### config.mk
export PLATFORM = ihp-sg13g2
export DESIGN_NAME = stream_pkt_fifo
export DESIGN_NICKNAME = d
export VERILOG_FILES = /design/src/rtl/stream_pkt_fifo_pkg.sv /design/src/rtl/sdp_ram.sv /design/src/rtl/stream_pkt_fifo.sv
export SDC_FILE = /design/constraint.sdc
export NUM_CORES = 1
export LEC_CHECK = 0
export BUFFER_PORTS_ARGS = -buffer_cell sg13g2_buf_2
export CORE_MARGIN = 20
export CORE_UTILIZATION = 50
export DETAILED_ROUTE_END_ITERATION = 16
export GPL_TIMING_DRIVEN = 0
export PLACE_DENSITY = 0.74
export SLEW_MARGIN = 20
export SYNTH_ARGS = -nofsm -noshare
export SYNTH_HDL_FRONTEND = slang
export SYNTH_SLANG_ARGS = --single-unit
### constraint.sdc
create_clock -name clk -period 1.7 [get_ports clk]
set_input_delay 0.34 -clock clk [delete_from_list [all_inputs] [get_ports clk]]
set_output_delay 0.34 -clock clk [all_outputs]
set_load 0.03 [all_outputs]
### src/rtl/stream_pkt_fifo_pkg.sv
// stream_pkt_fifo_pkg
//   Shared types for the store-and-forward packet FIFO.
//   rd_state_e : read-side FSM state (idle / streaming committed packets).
`timescale 1ns/1ps
package stream_pkt_fifo_pkg;

  typedef enum logic {
    RD_IDLE   = 1'b0,
    RD_STREAM = 1'b1
  } rd_state_e;

endpackage

### src/rtl/sdp_ram.sv
// sdp_ram
//   Simple dual-port RAM: one write port, one read port with registered output.
//   Ports:
//     clk              clock
//     wr_en/addr/data  write port (data stored on the rising edge)
//     rd_en/addr       read request; rd_data is valid the cycle after rd_en
//     rd_data          registered read data
`timescale 1ns/1ps
module sdp_ram #(
  parameter int WIDTH = 9,
  parameter int DEPTH = 16
) (
  input  logic                     clk,
  input  logic                     wr_en,
  input  logic [$clog2(DEPTH)-1:0] wr_addr,
  input  logic [WIDTH-1:0]         wr_data,
  input  logic                     rd_en,
  input  logic [$clog2(DEPTH)-1:0] rd_addr,
  output logic [WIDTH-1:0]         rd_data
);

  logic [WIDTH-1:0] mem [DEPTH];
  logic [WIDTH-1:0] rd_data_q;

  always_ff @(posedge clk) begin
    if (wr_en) begin
      mem[wr_addr] <= wr_data;
    end
    if (rd_en) begin
      rd_data_q <= mem[rd_addr];
    end
  end

  assign rd_data = rd_data_q;

endmodule

### src/rtl/stream_pkt_fifo.sv
// stream_pkt_fifo
//   Store-and-forward packet FIFO for data/last/valid/ready streams. A packet
//   becomes visible on the master port only after its last beat is written,
//   and m_valid never drops inside a packet. Packets flagged with s_drop on
//   the last beat, or larger than the buffer, are discarded.
//   Ports:
//     clk, rst                     clock, asynchronous active-high reset
//     s_data/s_last/s_drop         ingress beat, end of packet, discard flag
//     s_valid/s_ready              ingress handshake
//     m_data/m_last                egress beat
//     m_valid/m_ready              egress handshake
//     pkt_count                    complete packets stored, not yet fully read
//     drop_pulse                   one-cycle pulse per discarded packet
`timescale 1ns/1ps
module stream_pkt_fifo
  import stream_pkt_fifo_pkg::*;
#(
  parameter int DATA_WIDTH = 8,
  parameter int DEPTH      = 16
) (
  input  logic                    clk,
  input  logic                    rst,
  input  logic [DATA_WIDTH-1:0]   s_data,
  input  logic                    s_last,
  input  logic                    s_drop,
  input  logic                    s_valid,
  output logic                    s_ready,
  output logic [DATA_WIDTH-1:0]   m_data,
  output logic                    m_last,
  output logic                    m_valid,
  input  logic                    m_ready,
  output logic [$clog2(DEPTH):0]  pkt_count,
  output logic                    drop_pulse
);

  localparam int ADDR_WIDTH = $clog2(DEPTH);
  localparam int PW         = ADDR_WIDTH + 1;
  localparam logic [PW-1:0] DEPTH_P = PW'(DEPTH);
  localparam logic [PW-1:0] PTR_ONE = PW'(1);

  logic [PW-1:0]       wr_ptr_q, wr_ptr_d;
  logic [PW-1:0]       wr_commit_q, wr_commit_d;
  logic [PW-1:0]       rd_ptr_q, rd_ptr_d;
  logic [PW-1:0]       pkt_count_q, pkt_count_d;
  logic                discard_q, discard_d;
  logic                drop_pulse_q, drop_pulse_d;
  logic                en_q;
  rd_state_e           state_q, state_d;
  logic [DATA_WIDTH:0] skid0_q, skid0_d, skid1_q, skid1_d;
  logic [1:0]          skid_cnt_q, skid_cnt_d;
  logic                rd_pending_q, rd_pending_d;

  logic                full, oversize, discard_eff, s_hs, wr_en, commit;
  logic                pop, dec, fetch, fetch_room, stream_en;
  logic [1:0]          occupancy;
  logic [DATA_WIDTH:0] ram_rd_data;

  // ---------------- write side ----------------
  assign full = (wr_ptr_q - rd_ptr_q) == DEPTH_P;
  // Buffer full of a single unfinished packet: nothing can ever drain, so
  // switch to swallowing the rest of it. Acting combinationally keeps
  // s_ready high across the transition.
  assign oversize    = full & (wr_commit_q == rd_ptr_q) & ~discard_q;
  assign discard_eff = discard_q | oversize;
  assign s_ready     = en_q & (~full | discard_eff);
  assign s_hs        = s_valid & s_ready;
  assign wr_en       = s_hs & ~discard_eff;
  assign commit      = wr_en & s_last & ~s_drop;

  always_comb begin
    wr_ptr_d     = wr_ptr_q;
    wr_commit_d  = wr_commit_q;
    discard_d    = discard_q;
    drop_pulse_d = 1'b0;
    if (oversize) begin
      wr_ptr_d  = wr_commit_q;
      discard_d = 1'b1;
    end
    if (s_hs) begin
      if (discard_eff) begin
        if (s_last) begin
          discard_d    = 1'b0;
          drop_pulse_d = 1'b1;
        end
      end else if (s_last && s_drop) begin
        wr_ptr_d     = wr_commit_q;
        drop_pulse_d = 1'b1;
      end else if (s_last) begin
        wr_ptr_d    = wr_ptr_q + PTR_ONE;
        wr_commit_d = wr_ptr_q + PTR_ONE;
      end else begin
        wr_ptr_d = wr_ptr_q + PTR_ONE;
      end
    end
  end

  // ---------------- read side ----------------
  assign m_valid = skid_cnt_q != 2'd0;
  assign m_data  = skid0_q[DATA_WIDTH-1:0];
  assign m_last  = skid0_q[DATA_WIDTH];
  assign pop     = m_valid & m_ready;
  assign dec     = pop & skid0_q[DATA_WIDTH];

  // Beats held in the skid plus the one in flight out of the RAM must never
  // exceed the two skid slots.
  assign occupancy  = skid_cnt_q + {1'b0, rd_pending_q};
  assign fetch_room = (occupancy < 2'd2) | (pop & (occupancy == 2'd2));
  // Fetch already in the cycle IDLE decides to leave, saving a cycle of latency.
  assign stream_en  = (state_q == RD_STREAM) | (pkt_count_q != '0);
  assign fetch      = stream_en & (rd_ptr_q != wr_commit_q) & fetch_room;

  assign rd_ptr_d     = rd_ptr_q + {{ADDR_WIDTH{1'b0}}, fetch};
  assign rd_pending_d = fetch;

  always_comb begin
    pkt_count_d = pkt_count_q;
    case ({commit, dec})
      2'b10:   pkt_count_d = pkt_count_q + PTR_ONE;
      2'b01:   pkt_count_d = pkt_count_q - PTR_ONE;
      default: pkt_count_d = pkt_count_q;
    endcase
  end

  // Two-entry output skid; skid0 is the head presented on the master port.
  always_comb begin
    skid0_d    = skid0_q;
    skid1_d    = skid1_q;
    skid_cnt_d = skid_cnt_q;
    case (skid_cnt_q)
      2'd0: begin
        if (rd_pending_q) begin
          skid0_d    = ram_rd_data;
          skid_cnt_d = 2'd1;
        end
      end
      2'd1: begin
        if (pop && rd_pending_q) begin
          skid0_d = ram_rd_data;
        end else if (pop) begin
          skid_cnt_d = 2'd0;
        end else if (rd_pending_q) begin
          skid1_d    = ram_rd_data;
          skid_cnt_d = 2'd2;
        end
      end
      default: begin
        if (pop && rd_pending_q) begin
          skid0_d = skid1_q;
          skid1_d = ram_rd_data;
        end else if (pop) begin
          skid0_d    = skid1_q;
          skid_cnt_d = 2'd1;
        end
      end
    endcase
  end

  always_comb begin
    state_d = state_q;
    case (state_q)
      RD_IDLE:   if (pkt_count_q != '0) state_d = RD_STREAM;
      RD_STREAM: if (dec && (pkt_count_d == '0)) state_d = RD_IDLE;
      default:   state_d = RD_IDLE;
    endcase
  end

  always_ff @(posedge clk or posedge rst) begin
    if (rst) begin
      wr_ptr_q     <= '0;
      wr_commit_q  <= '0;
      rd_ptr_q     <= '0;
      pkt_count_q  <= '0;
      discard_q    <= 1'b0;
      drop_pulse_q <= 1'b0;
      en_q         <= 1'b0;
      state_q      <= RD_IDLE;
      skid0_q      <= '0;
      skid1_q      <= '0;
      skid_cnt_q   <= 2'd0;
      rd_pending_q <= 1'b0;
    end else begin
      wr_ptr_q     <= wr_ptr_d;
      wr_commit_q  <= wr_commit_d;
      rd_ptr_q     <= rd_ptr_d;
      pkt_count_q  <= pkt_count_d;
      discard_q    <= discard_d;
      drop_pulse_q <= drop_pulse_d;
      en_q         <= 1'b1;
      state_q      <= state_d;
      skid0_q      <= skid0_d;
      skid1_q      <= skid1_d;
      skid_cnt_q   <= skid_cnt_d;
      rd_pending_q <= rd_pending_d;
    end
  end

  assign pkt_count  = pkt_count_q;
  assign drop_pulse = drop_pulse_q;

  sdp_ram #(
    .WIDTH (DATA_WIDTH + 1),
    .DEPTH (DEPTH)
  ) u_ram (
    .clk     (clk),
    .wr_en   (wr_en),
    .wr_addr (wr_ptr_q[ADDR_WIDTH-1:0]),
    .wr_data ({s_last, s_data}),
    .rd_en   (fetch),
    .rd_addr (rd_ptr_q[ADDR_WIDTH-1:0]),
    .rd_data (ram_rd_data)
  );

endmodule
==> results of run 1 <==
cell usage in the layout, fill, tap and decap left out, types with 3 or more instances in the layout:
| cell | count |
|---|---|
| a21o_1 | 4 |
| a21oi_1 | 13 |
| a22oi_1 | 5 |
| and2_1 | 8 |
| buf_1 | 74 |
| buf_16 | 19 |
| buf_2 | 47 |
| buf_4 | 19 |
| buf_8 | 49 |
| dfrbpq_1 | 197 |
| inv_1 | 14 |
| mux2_1 | 165 |
| mux4_1 | 45 |
| nand2_1 | 26 |
| nand2b_1 | 9 |
| nand3_1 | 14 |
| nand3b_1 | 5 |
| nand4_1 | 3 |
| nor2_1 | 16 |
| nor2_2 | 7 |
| nor2b_1 | 11 |
| nor3_1 | 6 |
| o21ai_1 | 30 |
| tiehi | 154 |
| xnor2_1 | 17 |
| xor2_1 | 7 |
metrics by stage:
stage | utilization (%) | instances | hold slack (ns)
finish | 61.8 | 977 | 0.195
global route | 61.8 | 977 | 0.164
CTS | 61.5 | 972 | 0.162
detailed placement | 56.3 | 913 | 0.275
global placement | 55.0 | 857 | 0.271
floorplan | - | 836 | 0.283
sequential cells by signal, indices dropped and copies added (netlist names):
register	flops
skid_cnt_q	2
drop_pulse	1
u_ram.rd_data	9
pkt_count	5
en_q	1
skid0_q	9
wr_ptr_q	5
discard_q	1
u_ram.mem	144
state_q	1
rd_pending_q	1
skid1_q	9
rd_ptr_q	5
wr_commit_q	5
worst min-delay path: stages:
cell and delay [ns]:
buf_2 0.08, nand2_1 0.04, a21oi_1 0.07
worst min-delay path by stage:
stage                              start              to  cells after the start
final                             s_drop      drop_pulse                      3
after CTS                        s_valid      drop_pulse                      3
after global placement        skid0_q[4]      skid0_q[4]                      2
after detailed placement      skid0_q[1]      skid0_q[1]                      2
after floorplan           wr_commit_q[3]  wr_commit_q[3]                      2
after global routing             s_valid      drop_pulse                      3
cells in the mapped netlist, drive strengths merged (9+ instances only):
cell type and instances:
nand2 28, nand3 14, xnor2 17, nand2b 9, a21oi 15, and2 9, o21ai 30, nor2 23
dfrbpq 198, nor2b 11, buf 73, mux2 165, mux4 45
power groups by stage:
stage | logic, mW | registers (mW) | clock network (mW)
2_1_floorplan | 4.01 | 9.42 | 0
3_3_place_gp | 4.90 | 9.52 | 0
3_5_place_dp | 5.14 | 9.56 | 0
4_1_cts | 5.26 | 9.51 | 4.26
5_1_grt | 5.64 | 9.64 | 4.45
6_report | 5.29 | 9.50 | 4.24
logic make-up after synthesis:
| group | count (synthesis) | synth area share (%) |
|---|---|---|
| multiplexers | 210 | 27.4 |
| XOR/XNOR | 24 | 2.02 |
| buffers and inverters | 81 | 5.15 |
| other | 1 | 0.0422 |
| AND/OR/NAND/NOR | 115 | 6.02 |
| AO/OA/AOI/OAI | 54 | 3.02 |
| flip-flops | 198 | 56.4 |
area by class of cell:
class                           count  area [µm²]
Sequential cell                   198        9700
Buffer                             72         802
Clock buffer                       49        1500
Inverter                            8        43.5
Timing Repair Buffer               87         951
Tie cell                          154        1120
Fill cell                        1581       12800
Multi-Input combinational cell    403        6630
Clock inverter                      6        32.7
routing by layer:
metal   GRT usage, %  part of all wire, %  up-vias
Metal4         0.224                  3.6        2
Metal5             0                 0.11        -
Metal2          19.3                   50     2673
Metal3          13.4                   46      100
Metal1             -                    -     3073
what timing repair did:
item                                    4_1_cts  5_1_grt
resized for setup                            46       12
setup buffers                                 4        6
endpoints found under the setup margin      146       97
pin swaps                                     4        5
cloned                                        0        0
==> summary.md, run 1 <==
| Metric | Value |
|---|---|
| Seq pwr share | `49.9%` |
| Hold WC Path Type | `in -> reg` |
| First-pass GRT wire length | `45800 µm` |
| Die ar. | `50800 µm²` |
| P&R area growth vs syn | `20.8%` |
| Critical Path RT | `1.95 ns` |
| Die width | `225 µm` |
| Max VDD drop | `0.00887 V` |
| Outcome | `finished, violations left` |
| Via count | `5848` |
| Final instance area | `20800 µm²` |
| P_sw | `4.22 mW` |
| Worst R2R End | `u_ram.rd_data[4]` |
| Rows | `48` |
| Yosys cell types | `33` |
| Clock network power share | `22.3%` |
| Leak | `961 nW` |
| Maximum clock insertion buffer count | `3` |
| Crit Path Class | `reg -> reg` |
| Core Footprint | `33600 µm²` |
| Avg WL per Cell | `31.5 µm` |
| Drt drc | `0` |
| Worst slack, placed | `-0.614 ns` |
| CP Cell Sequence | `buf_16, buf_2, buf_1, buf_1, mux4_1, mux4_1, mux2_1` |
| Final WS setup | `0.0831 ns` |
| Number of hold buffers added after cts | `0` |
| Clock skew | `0.00931 ns` |
| FF-to-FF path depth | `7` |
| Syn Inst Count | `683` |
| Post-route minimum period | `1.62 ns` |
| TritonRoute pass-1 iters | `4` |
| Pwr/cell area | `916 nW/µm²` |
| GRT Overall Usage | `8.08%` |
| I/O pin count | `31` |
| Wirelength, routed | `30800 µm` |
| Max Fclk | `0.618 GHz` |
| Worst-Skew Late Latency | `0.37 ns` |
| Clock Tree Root | `buf_8` |
| WP data arrival | `1.87 ns` |
| Sequential share of the synthesized area | `56.4%` |
| Antenna-violating nets left | `0` |
| Final #Nets | `987` |
| Reg2Reg Setup Slack | `0.08 ns` |
| Crit. Startpoint | `rd_ptr_q[1]` |
| RR Startpoint | `rd_ptr_q[1]` |
| Worst path depth | `7` |
| Total grt overflow | `0` |
| Failing checks | `fanout limit` |
| CTS tree | `built` |
| H-Tree Depth | `5` |
| Maxcap violations | `0` |
| Placed inst area | `18900 µm²` |
| FF+latch count, synth | `198` |
| Initial antenna violation count | `0` |
| Pwr Total | `19.0 mW` |
| Vias per Instance | `5.99` |
| Slowest cell on crit path | `buf_1` |
| RD Place Congestion | `0.484` |
| Yosys top cell by area | `dfrbpq_1` |
| RSZ-0062 raised after global routing | `false` |
| Crit-path max FO | `8` |
| Dpl hpwl | `21800 µm` |
| Buffers on Ports | `21` |
| Endpoints failing hold | `0` |
| CP Launch Type | `register` |
| Final period util | `95.1%` |
| Max Slew Vio Count | `0` |
| CP endpoint | `u_ram.rd_data[4]` |
| Yosys warnings | `1` |
| Largest net degree at the start of global routing | `17` |
| Switching share of power | `22.2%` |
| TAP cells | `0` |
| DR WL Metal3 | `14300 µm` |
| Worst-Margin Slew | `0.385 ns` |
| # clock sinks | `198` |
| Diode count | `0` |
| Clock buffer count from CTS | `49` |
| Max-fanout violation count | `1` |
| Die Y-Extent | `225 µm` |
| CP top delay family | `buffers and inverters` |
| Crit-path max cell delay | `0.31 ns` |
| Number of global-route vias before repair | `6228` |
| Synth top area cells | `dfrbpq_1 56%, mux2_1 17%, mux4_1 10%` |
| Element type at the critical path end | `register` |
| Synth top area share | `56.4%` |
| Syn_area_per_cell | `25.2 µm²` |
| Iteration-0 DRC Markers | `234` |
| Top_reg_cell synth | `dfrbpq_1` |
| Worst-path clk slew | `0.03 ns` |
| WP buf/inv | `4` |
| Slew Limit Headroom | `84.6%` |
| Metal2 WL | `15400 µm` |
| Share of cells above drive strength 1 | `15.6%` |
| Comb pwr share | `27.8%` |
| Post-Syn Area | `17200 µm²` |
| Metal4 Wirelength | `1120 µm` |
| P_int | `14.8 mW` |
| Starting Density | `51.2%` |
| Setup TNS | `0 ns` |
| Final setup violation count | `0` |
No activity file was read; power rests on OpenSTA's default activity.
==> run 2, diff against run 1 <==
--- a/config.mk
+++ b/config.mk
@@ -5,6 +5,7 @@
 export SDC_FILE = /design/constraint.sdc
 export NUM_CORES = 1
 export LEC_CHECK = 0
+export ABC_AREA = 1
 export BUFFER_PORTS_ARGS = -buffer_cell sg13g2_buf_2
 export CORE_MARGIN = 20
 export CORE_UTILIZATION = 50
==> run 2 against run 1 <==
  * The flow finishes with violations (fanout limit, setup timing)
  * Synthesized area up 2.9%
  * Cell area grew 16%
  * Via count increased by 64%
  * Clock skew shrank 0.0032 ns
  * First-iteration DRC count grew to 4.0 times the previous value
  * Largest cell class unchanged
  * Largest power group unchanged
  * Highest routed layer unchanged
==> summary.md, run 2 <==
| Metric | Value |
|---|---|
| Reg2Reg Setup Slack | `-0.17 ns` |
| Top_reg_cell synth | `dfrbpq_1` |
| WP buf/inv | `9` |
| Slowest cell on crit path | `dfrbpq_1` |
| Yosys top cell by area | `dfrbpq_1` |
| Initial antenna violation count | `0` |
| Post-Syn Area | `17700 µm²` |
| Die width | `228 µm` |
| Share of cells above drive strength 1 | `18.7%` |
| Yosys cell types | `31` |
| Worst-Skew Late Latency | `0.38 ns` |
| Syn Inst Count | `1111` |
| RD Place Congestion | `0.484` |
| Via count | `9577` |
| CP top delay family | `buffers and inverters` |
| RR Startpoint | `wr_ptr_q[0]` |
| H-Tree Depth | `5` |
| Hold Crit Depth | `3` |
| Worst R2R End | `u_ram.mem[2][8]` |
| # clock sinks | `198` |
| Hold EP | `drop_pulse` |
| Metal4 Wirelength | `5960 µm` |
| Hold WC Path Type | `in -> reg` |
| Starting Density | `50.9%` |
| Synth top area share | `54.8%` |
| Post-route minimum period | `1.87 ns` |
| Vias per Instance | `6.30` |
| Largest net degree at the start of global routing | `17` |
| Count leader, synth | `o21ai_1` |
| DR WL Metal3 | `19000 µm` |
| Final period util | `110%` |
| Element type at the critical path end | `register` |
| GRT Overall Usage | `11.9%` |
| Die ar. | `52000 µm²` |
| Clock Tree Root | `buf_8` |
| Crit-path max cell delay | `0.19 ns` |
| Worst-path clk slew | `0.03 ns` |
| Synth cell count leaders | `255 x o21ai_1, 209 x nand2_1, 198 x dfrbpq_1` |
| TritonRoute pass-1 iters | `5` |
| WP data arrival | `2.10 ns` |
| Outcome | `finished, violations left` |
| Hold WS | `0.214 ns` |
| Commonest cells after routing, fill and taps aside | `255 x o21ai_1, 194 x dfrbpq_1, 174 x nand2_1, 154 x tiehi, 134 x buf_1` |
| I/O pin count | `31` |
| Slew Limit Headroom | `83.7%` |
| Final WS setup | `-0.172 ns` |
| FF+latch count, synth | `198` |
| Avg WL per Cell | `31.3 µm` |
| First-pass GRT wire length | `68300 µm` |
| Max Fclk | `0.534 GHz` |
| Leak | `870 nW` |
| Crit-path max FO | `8` |
| Failing checks | `fanout limit, setup timing` |
| Top reg by flops | `u_ram.mem` |
| Number of global-route vias before repair | `9000` |
| Wirelength, routed | `47600 µm` |
| Worst-Margin Slew | `0.408 ns` |
| Most frequent CP cell | `buf_16` |
| Max Slew Vio Count | `0` |
| Maximum clock insertion buffer count | `3` |
| Max-fanout violation count | `1` |
| Pwr/cell area | `866 nW/µm²` |
| FF-to-FF path depth | `18` |
| Iteration-0 DRC Markers | `938` |
| Antenna-violating nets left | `0` |
| Diode count | `0` |
| Final setup violation count | `146` |
| P&R area growth vs syn | `36.6%` |
| Maxcap violations | `0` |
| CP Launch Type | `register` |
| Syn_area_per_cell | `15.9 µm²` |
| Setup TNS | `-16.87 ns` |
| Total grt overflow | `0` |
| Endpoints failing hold | `0` |
| Dpl hpwl | `32000 µm` |
| Rows | `49` |
| Max VDD drop | `0.0162 V` |
| Hold_sp | `s_drop` |
| Core Footprint | `34800 µm²` |
| Sequential share of the synthesized area | `54.8%` |
| Critical Path RT | `1.93 ns` |
| Final #Nets | `1531` |
| Drt drc | `0` |
| Buffers on Ports | `30` |
| RSZ-0062 raised after global routing | `true` |
| Layout fillers | `1543` |
| Yosys warnings | `1` |
| Synth top area cells | `dfrbpq_1 55%, o21ai_1 13%, nand2_1 8.6%` |
| Clock skew | `0.00609 ns` |
| CP Cell Sequence | `buf_8, xor2_1, nor2_1, nor2b_2, buf_1, nand2b_1, nand2_1, nor2_1, buf_4, inv_8, nor3_2, buf_2, nand2_2, buf_8, buf_16, buf_16, buf_16, o21ai_1` |
| Number of hold buffers added after cts | `0` |
| Commonest non-fill, non-tap cell in the layout | `o21ai_1` |
| Clock buffer count from CTS | `49` |
| Max FFs per register | `144` |
| CTS tree | `built` |
| Metal2 WL | `22200 µm` |
| TAP cells | `0` |
| Die Y-Extent | `228 µm` |
| Crit Path Class | `reg -> reg` |
[run 2: cell count changes after synthesis, moves of 45 or more]
| cell | change |
|---|---|
| mux4_1 | -45 |
| nand2_1 | +181 |
| a21oi_1 | +69 |
| o21ai_1 | +225 |
| mux2_1 | -154 |
| inv_1 | +90 |
[run 2: per-layer routing]
metal	share of wire [%]	GRT usage [%]
Metal2	47	29.9
Metal3	40	17.3
Metal4	13	2.11
Metal5	0.83	0
[run 2: metrics by stage]
step                instances  total power, mW  util [%]  area, µm²  setup slack, ns
floorplan                1264             13.4         -      18800            0.167
global placement         1294             15.0      54.9      19100           -0.116
detailed placement       1380             15.5      56.7      19700           -0.709
CTS                      1509             20.4      68.1      23700           -0.132
global route             1521             21.8      69.5      24200           -0.294
finish                   1521             20.9      69.5      24200           -0.172
[run 2: repair_timing]
item                       in CTS  in global routing
setup buffers                 282                 30
gates resized for setup       234                 91
setup endpoints to repair     168                164
pin swaps                      20                 21
[run 2: area by class of cell]
cell class / count / area (µm²) / share of cell area (%)
timing repair buffer: 220 / 3340 / 13.8
clock buffer: 49 / 1500 / 6.22
sequential: 198 / 9710 / 40.2
inverter: 100 / 573 / 2.37
buffer: 69 / 1230 / 5.08
multi-input combinational: 725 / 6670 / 27.6
clock inverter: 6 / 32.7 / 0.135
tie: 154 / 1120 / 4.62
[run 2: worst register-to-register path, stage by stage (launching register included)]
cell      delay [ns]
dfrbpq_1        0.19
buf_8           0.08
xor2_1          0.09
nor2_1          0.04
nor2b_2         0.10
buf_1           0.08
nand2b_1        0.06
nand2_1         0.11
nor2_1          0.09
buf_4           0.12
inv_8           0.03
nor3_2          0.12
buf_2           0.14
nand2_2         0.07
buf_8           0.10
buf_16          0.08
buf_16          0.07
buf_16          0.08
o21ai_1         0.10
[run 2: logic make-up (layout without fill, tap and decap cells)]
group	after synthesis	count (layout)	synth area share, %
compound gates	347	347	18.0
simple gates	345	345	15.6
flops	198	198	54.8
buf+inv	187	444	8.57
xor+xnor	22	22	1.80
mux	11	11	1.13
other cells	1	154	0.0410
[run 2: how the worst max path moves through the flow]
stage | start | endpoint | slack [ns] | cells past startpoint
after detailed placement | rd_ptr_q[3] | u_ram.mem[6][2] | -0.71 | 18
after global placement | rd_ptr_q[3] | u_ram.mem[9][8] | -0.12 | 15
final | wr_ptr_q[0] | u_ram.mem[2][8] | -0.17 | 18
after floorplan | rd_ptr_q[0] | state_q | 0.17 | 20
after CTS | rd_ptr_q[3] | state_q | -0.13 | 21
after global routing | rd_ptr_q[0] | u_ram.mem[2][8] | -0.29 | 18
[run 2: power breakdown]
group	switching, mW	internal (mW)
clock	1.44	2.80
sequential	0.807	9.07
combinational	4.11	2.70
==> run 3, diff against run 2 <==
--- a/config.mk
+++ b/config.mk
@@ -7,6 +7,8 @@
 export LEC_CHECK = 0
 export ABC_AREA = 1
 export BUFFER_PORTS_ARGS = -buffer_cell sg13g2_buf_2
+export CAP_MARGIN = 20
+export CORE_ASPECT_RATIO = 1.4
 export CORE_MARGIN = 20
 export CORE_UTILIZATION = 50
 export DETAILED_ROUTE_END_ITERATION = 16
==> run 3 against run 2 <==
  * The flow still finishes with violations (fanout limit, setup timing)
  * Power is 0.48% lower
  * Sequential cell count stayed put
  * Final cell count fell by 0.39%
  * Setup slack better by 0.062 ns
  * Non-clock buffer count fell by 6
  * Largest cell class unchanged
==> summary.md, run 3 (same netlist as run 2, synthesis figures left out) <==
| Metric | Value |
|---|---|
| Element type at the critical path end | `register` |
| Clock buffer count from CTS | `49` |
| H-Tree Depth | `5` |
| Starting Density | `51.0%` |
| P_int | `14.5 mW` |
| Endpoints failing hold | `0` |
| Dpl hpwl | `32200 µm` |
| Maximum clock insertion buffer count | `3` |
| TAP cells | `0` |
| CTS tree | `built` |
| Max Slew Vio Count | `0` |
| First-pass GRT wire length | `66900 µm` |
| Initial antenna violation count | `0` |
| # clock sinks | `198` |
| Worst slack, placed | `-0.929 ns` |
| Number of global-route vias before repair | `8921` |
| Worst-path clk slew | `0.03 ns` |
| Share of cells above drive strength 1 | `17.8%` |
| Metal2 WL | `22500 µm` |
| CP Cell Sequence | `buf_8, xor2_1, nor2_2, nor2b_2, nand3_1, nand3_1, buf_2, nor2b_2, nand2_2, buf_8, buf_16, nand3_1, buf_1, a21oi_2, nor2_2, nor3_2, nand2_2, nor2_2, nor2b_2` |
| WP data arrival | `2.07 ns` |
| Final setup violation count | `130` |
| Hold EP | `skid_cnt_q[1]` |
| P&R area growth vs syn | `35.8%` |
| Buffers on Ports | `30` |
| Clock network power share | `20.5%` |
| Crit-path max cell delay | `0.18 ns` |
| Worst R2R End | `state_q` |
| GRT Overall Usage | `11.6%` |
| Metal4 Wirelength | `6890 µm` |
| Comb pwr share | `32.2%` |
| Final #Nets | `1525` |
| Via count | `9639` |
| Final WS setup | `-0.110 ns` |
| Iteration-0 DRC Markers | `828` |
| Leak | `884 nW` |
| Commonest cells after routing, fill and taps aside | `255 x o21ai_1, 194 x dfrbpq_1, 182 x nand2_1, 154 x tiehi, 131 x buf_1` |
| Pwr Total | `20.8 mW` |
| FF-to-FF path depth | `19` |
| Crit-path max FO | `8` |
| Worst-Margin Slew | `0.369 ns` |
| Critical Path RT | `1.96 ns` |
| Max VDD drop | `0.00954 V` |
| Largest net degree at the start of global routing | `17` |
| Clock skew | `0.00962 ns` |
| Seq pwr share | `47.3%` |
| Core Footprint | `34700 µm²` |
| Rows | `58` |
| Flip-flop and latch area | `9710 µm²` |
| RR Startpoint | `wr_ptr_q[0]` |
| Max Fclk | `0.552 GHz` |
| Max-fanout violation count | `1` |
| I/O pin count | `31` |
| Layout fillers | `1486` |
| Area of the multi-input gates | `6640 µm²` |
| Fin cells | `1515` |
| Slew Limit Headroom | `85.3%` |
| Worst-Skew Late Latency | `0.38 ns` |
| CP Launch Type | `register` |
| Hold Crit Depth | `4` |
| Inst Count DP | `1379` |
| Total grt overflow | `0` |
| Switching share of power | `30.4%` |
| Wirelength, routed | `46300 µm` |
| Post-route minimum period | `1.81 ns` |
| Vias per Instance | `6.36` |
| Die width | `199 µm` |
| Top reg by flops | `u_ram.mem` |
| Failing checks | `fanout limit, setup timing` |
| Final period util | `106%` |
| Die Y-Extent | `263 µm` |
| Drt drc | `0` |
| Hold_sp | `m_ready` |
| Avg WL per Cell | `30.5 µm` |
| Max FFs per register | `144` |
| Clock Tree Root | `buf_8` |
| Pwr/cell area | `867 nW/µm²` |
| Die ar. | `52300 µm²` |
| Hold WC Path Type | `in -> reg` |
| DR WL Metal3 | `16700 µm` |
| TritonRoute pass-1 iters | `5` |
| Reg2Reg Setup Slack | `-0.11 ns` |
| P_sw | `6.33 mW` |
| Crit Path Class | `reg -> reg` |
| RSZ-0062 raised after global routing | `true` |
| RD Place Congestion | `0.513` |
| Commonest non-fill, non-tap cell in the layout | `o21ai_1` |
| Antenna-violating nets left | `0` |
| Slowest cell on crit path | `dfrbpq_1` |
| Diode count | `0` |
| Outcome | `finished, violations left` |
| Maxcap violations | `0` |
[run 3: final cells by class]
| class | count | share of cell area [%] |
|---|---|---|
| clock inverters | 6 | 0.136 |
| repair buffers | 209 | 13.0 |
| plain buffers | 74 | 5.66 |
| inverters | 100 | 2.33 |
| flip-flops and latches | 198 | 40.4 |
| multi-input cells | 725 | 27.6 |
| tie cells | 154 | 4.65 |
| clock buffers | 49 | 6.26 |
[run 3: layer usage]
metal / GRT usage (%) / up-vias / part of all wire, %
Metal1: - / 4472 / -
Metal2: 30.5 / 4426 / 49
Metal3: 14.8 / 701 / 36
Metal4: 3.23 / 40 / 15
Metal5: 0 / - / 0.32
[run 3: worst max path at each step]
stage	startpoint	cells after the start	end
final	wr_ptr_q[0]	19	state_q
after detailed placement	rd_ptr_q[3]	19	u_ram.mem[6][8]
after global routing	rd_ptr_q[0]	21	state_q
after CTS	rd_ptr_q[3]	19	u_ram.mem[12][4]
after floorplan	rd_ptr_q[0]	20	state_q
after global placement	rd_ptr_q[3]	15	u_ram.mem[6][8]
[run 3: critical path: cells and delay by family (launching register included)]
kind	cells	cell delay, ns
AO/OA/AOI/OAI	1	0.08
buffers and inverters	5	0.44
XOR/XNOR	1	0.11
flip-flops	1	0.18
AND/OR/NAND/NOR	12	0.89
[run 3: stage by stage]
step	hold slack, ns	setup TNS, ns	util (%)	area (µm²)
floorplan	0.265	0	-	18800
global placement	0.277	-3.15	54.9	19100
detailed placement	0.279	-116.40	56.7	19700
CTS	0.208	-18.41	67.6	23500
global route	0.221	-21.23	69.2	24000
finish	0.223	-5.75	69.2	24000
[run 3: repair_timing]
action	CTS	global route
setup endpoints to repair	170	161
hold buffers	0	0
gates resized for setup	205	79
pin swaps	14	19
gates cloned	0	0
endpoints found under the hold margin	0	0
setup buffers	150	37
[run 3: power by group through the flow]
stage | logic, mW | clock network [mW] | registers (mW)
6_report | 6.71 | 4.28 | 9.84
5_1_grt | 7.22 | 4.46 | 9.96
4_1_cts | 6.23 | 4.26 | 9.76
3_5_place_dp | 5.70 | 0 | 9.80
3_3_place_gp | 5.21 | 0 | 9.76
2_1_floorplan | 3.71 | 0 | 9.70
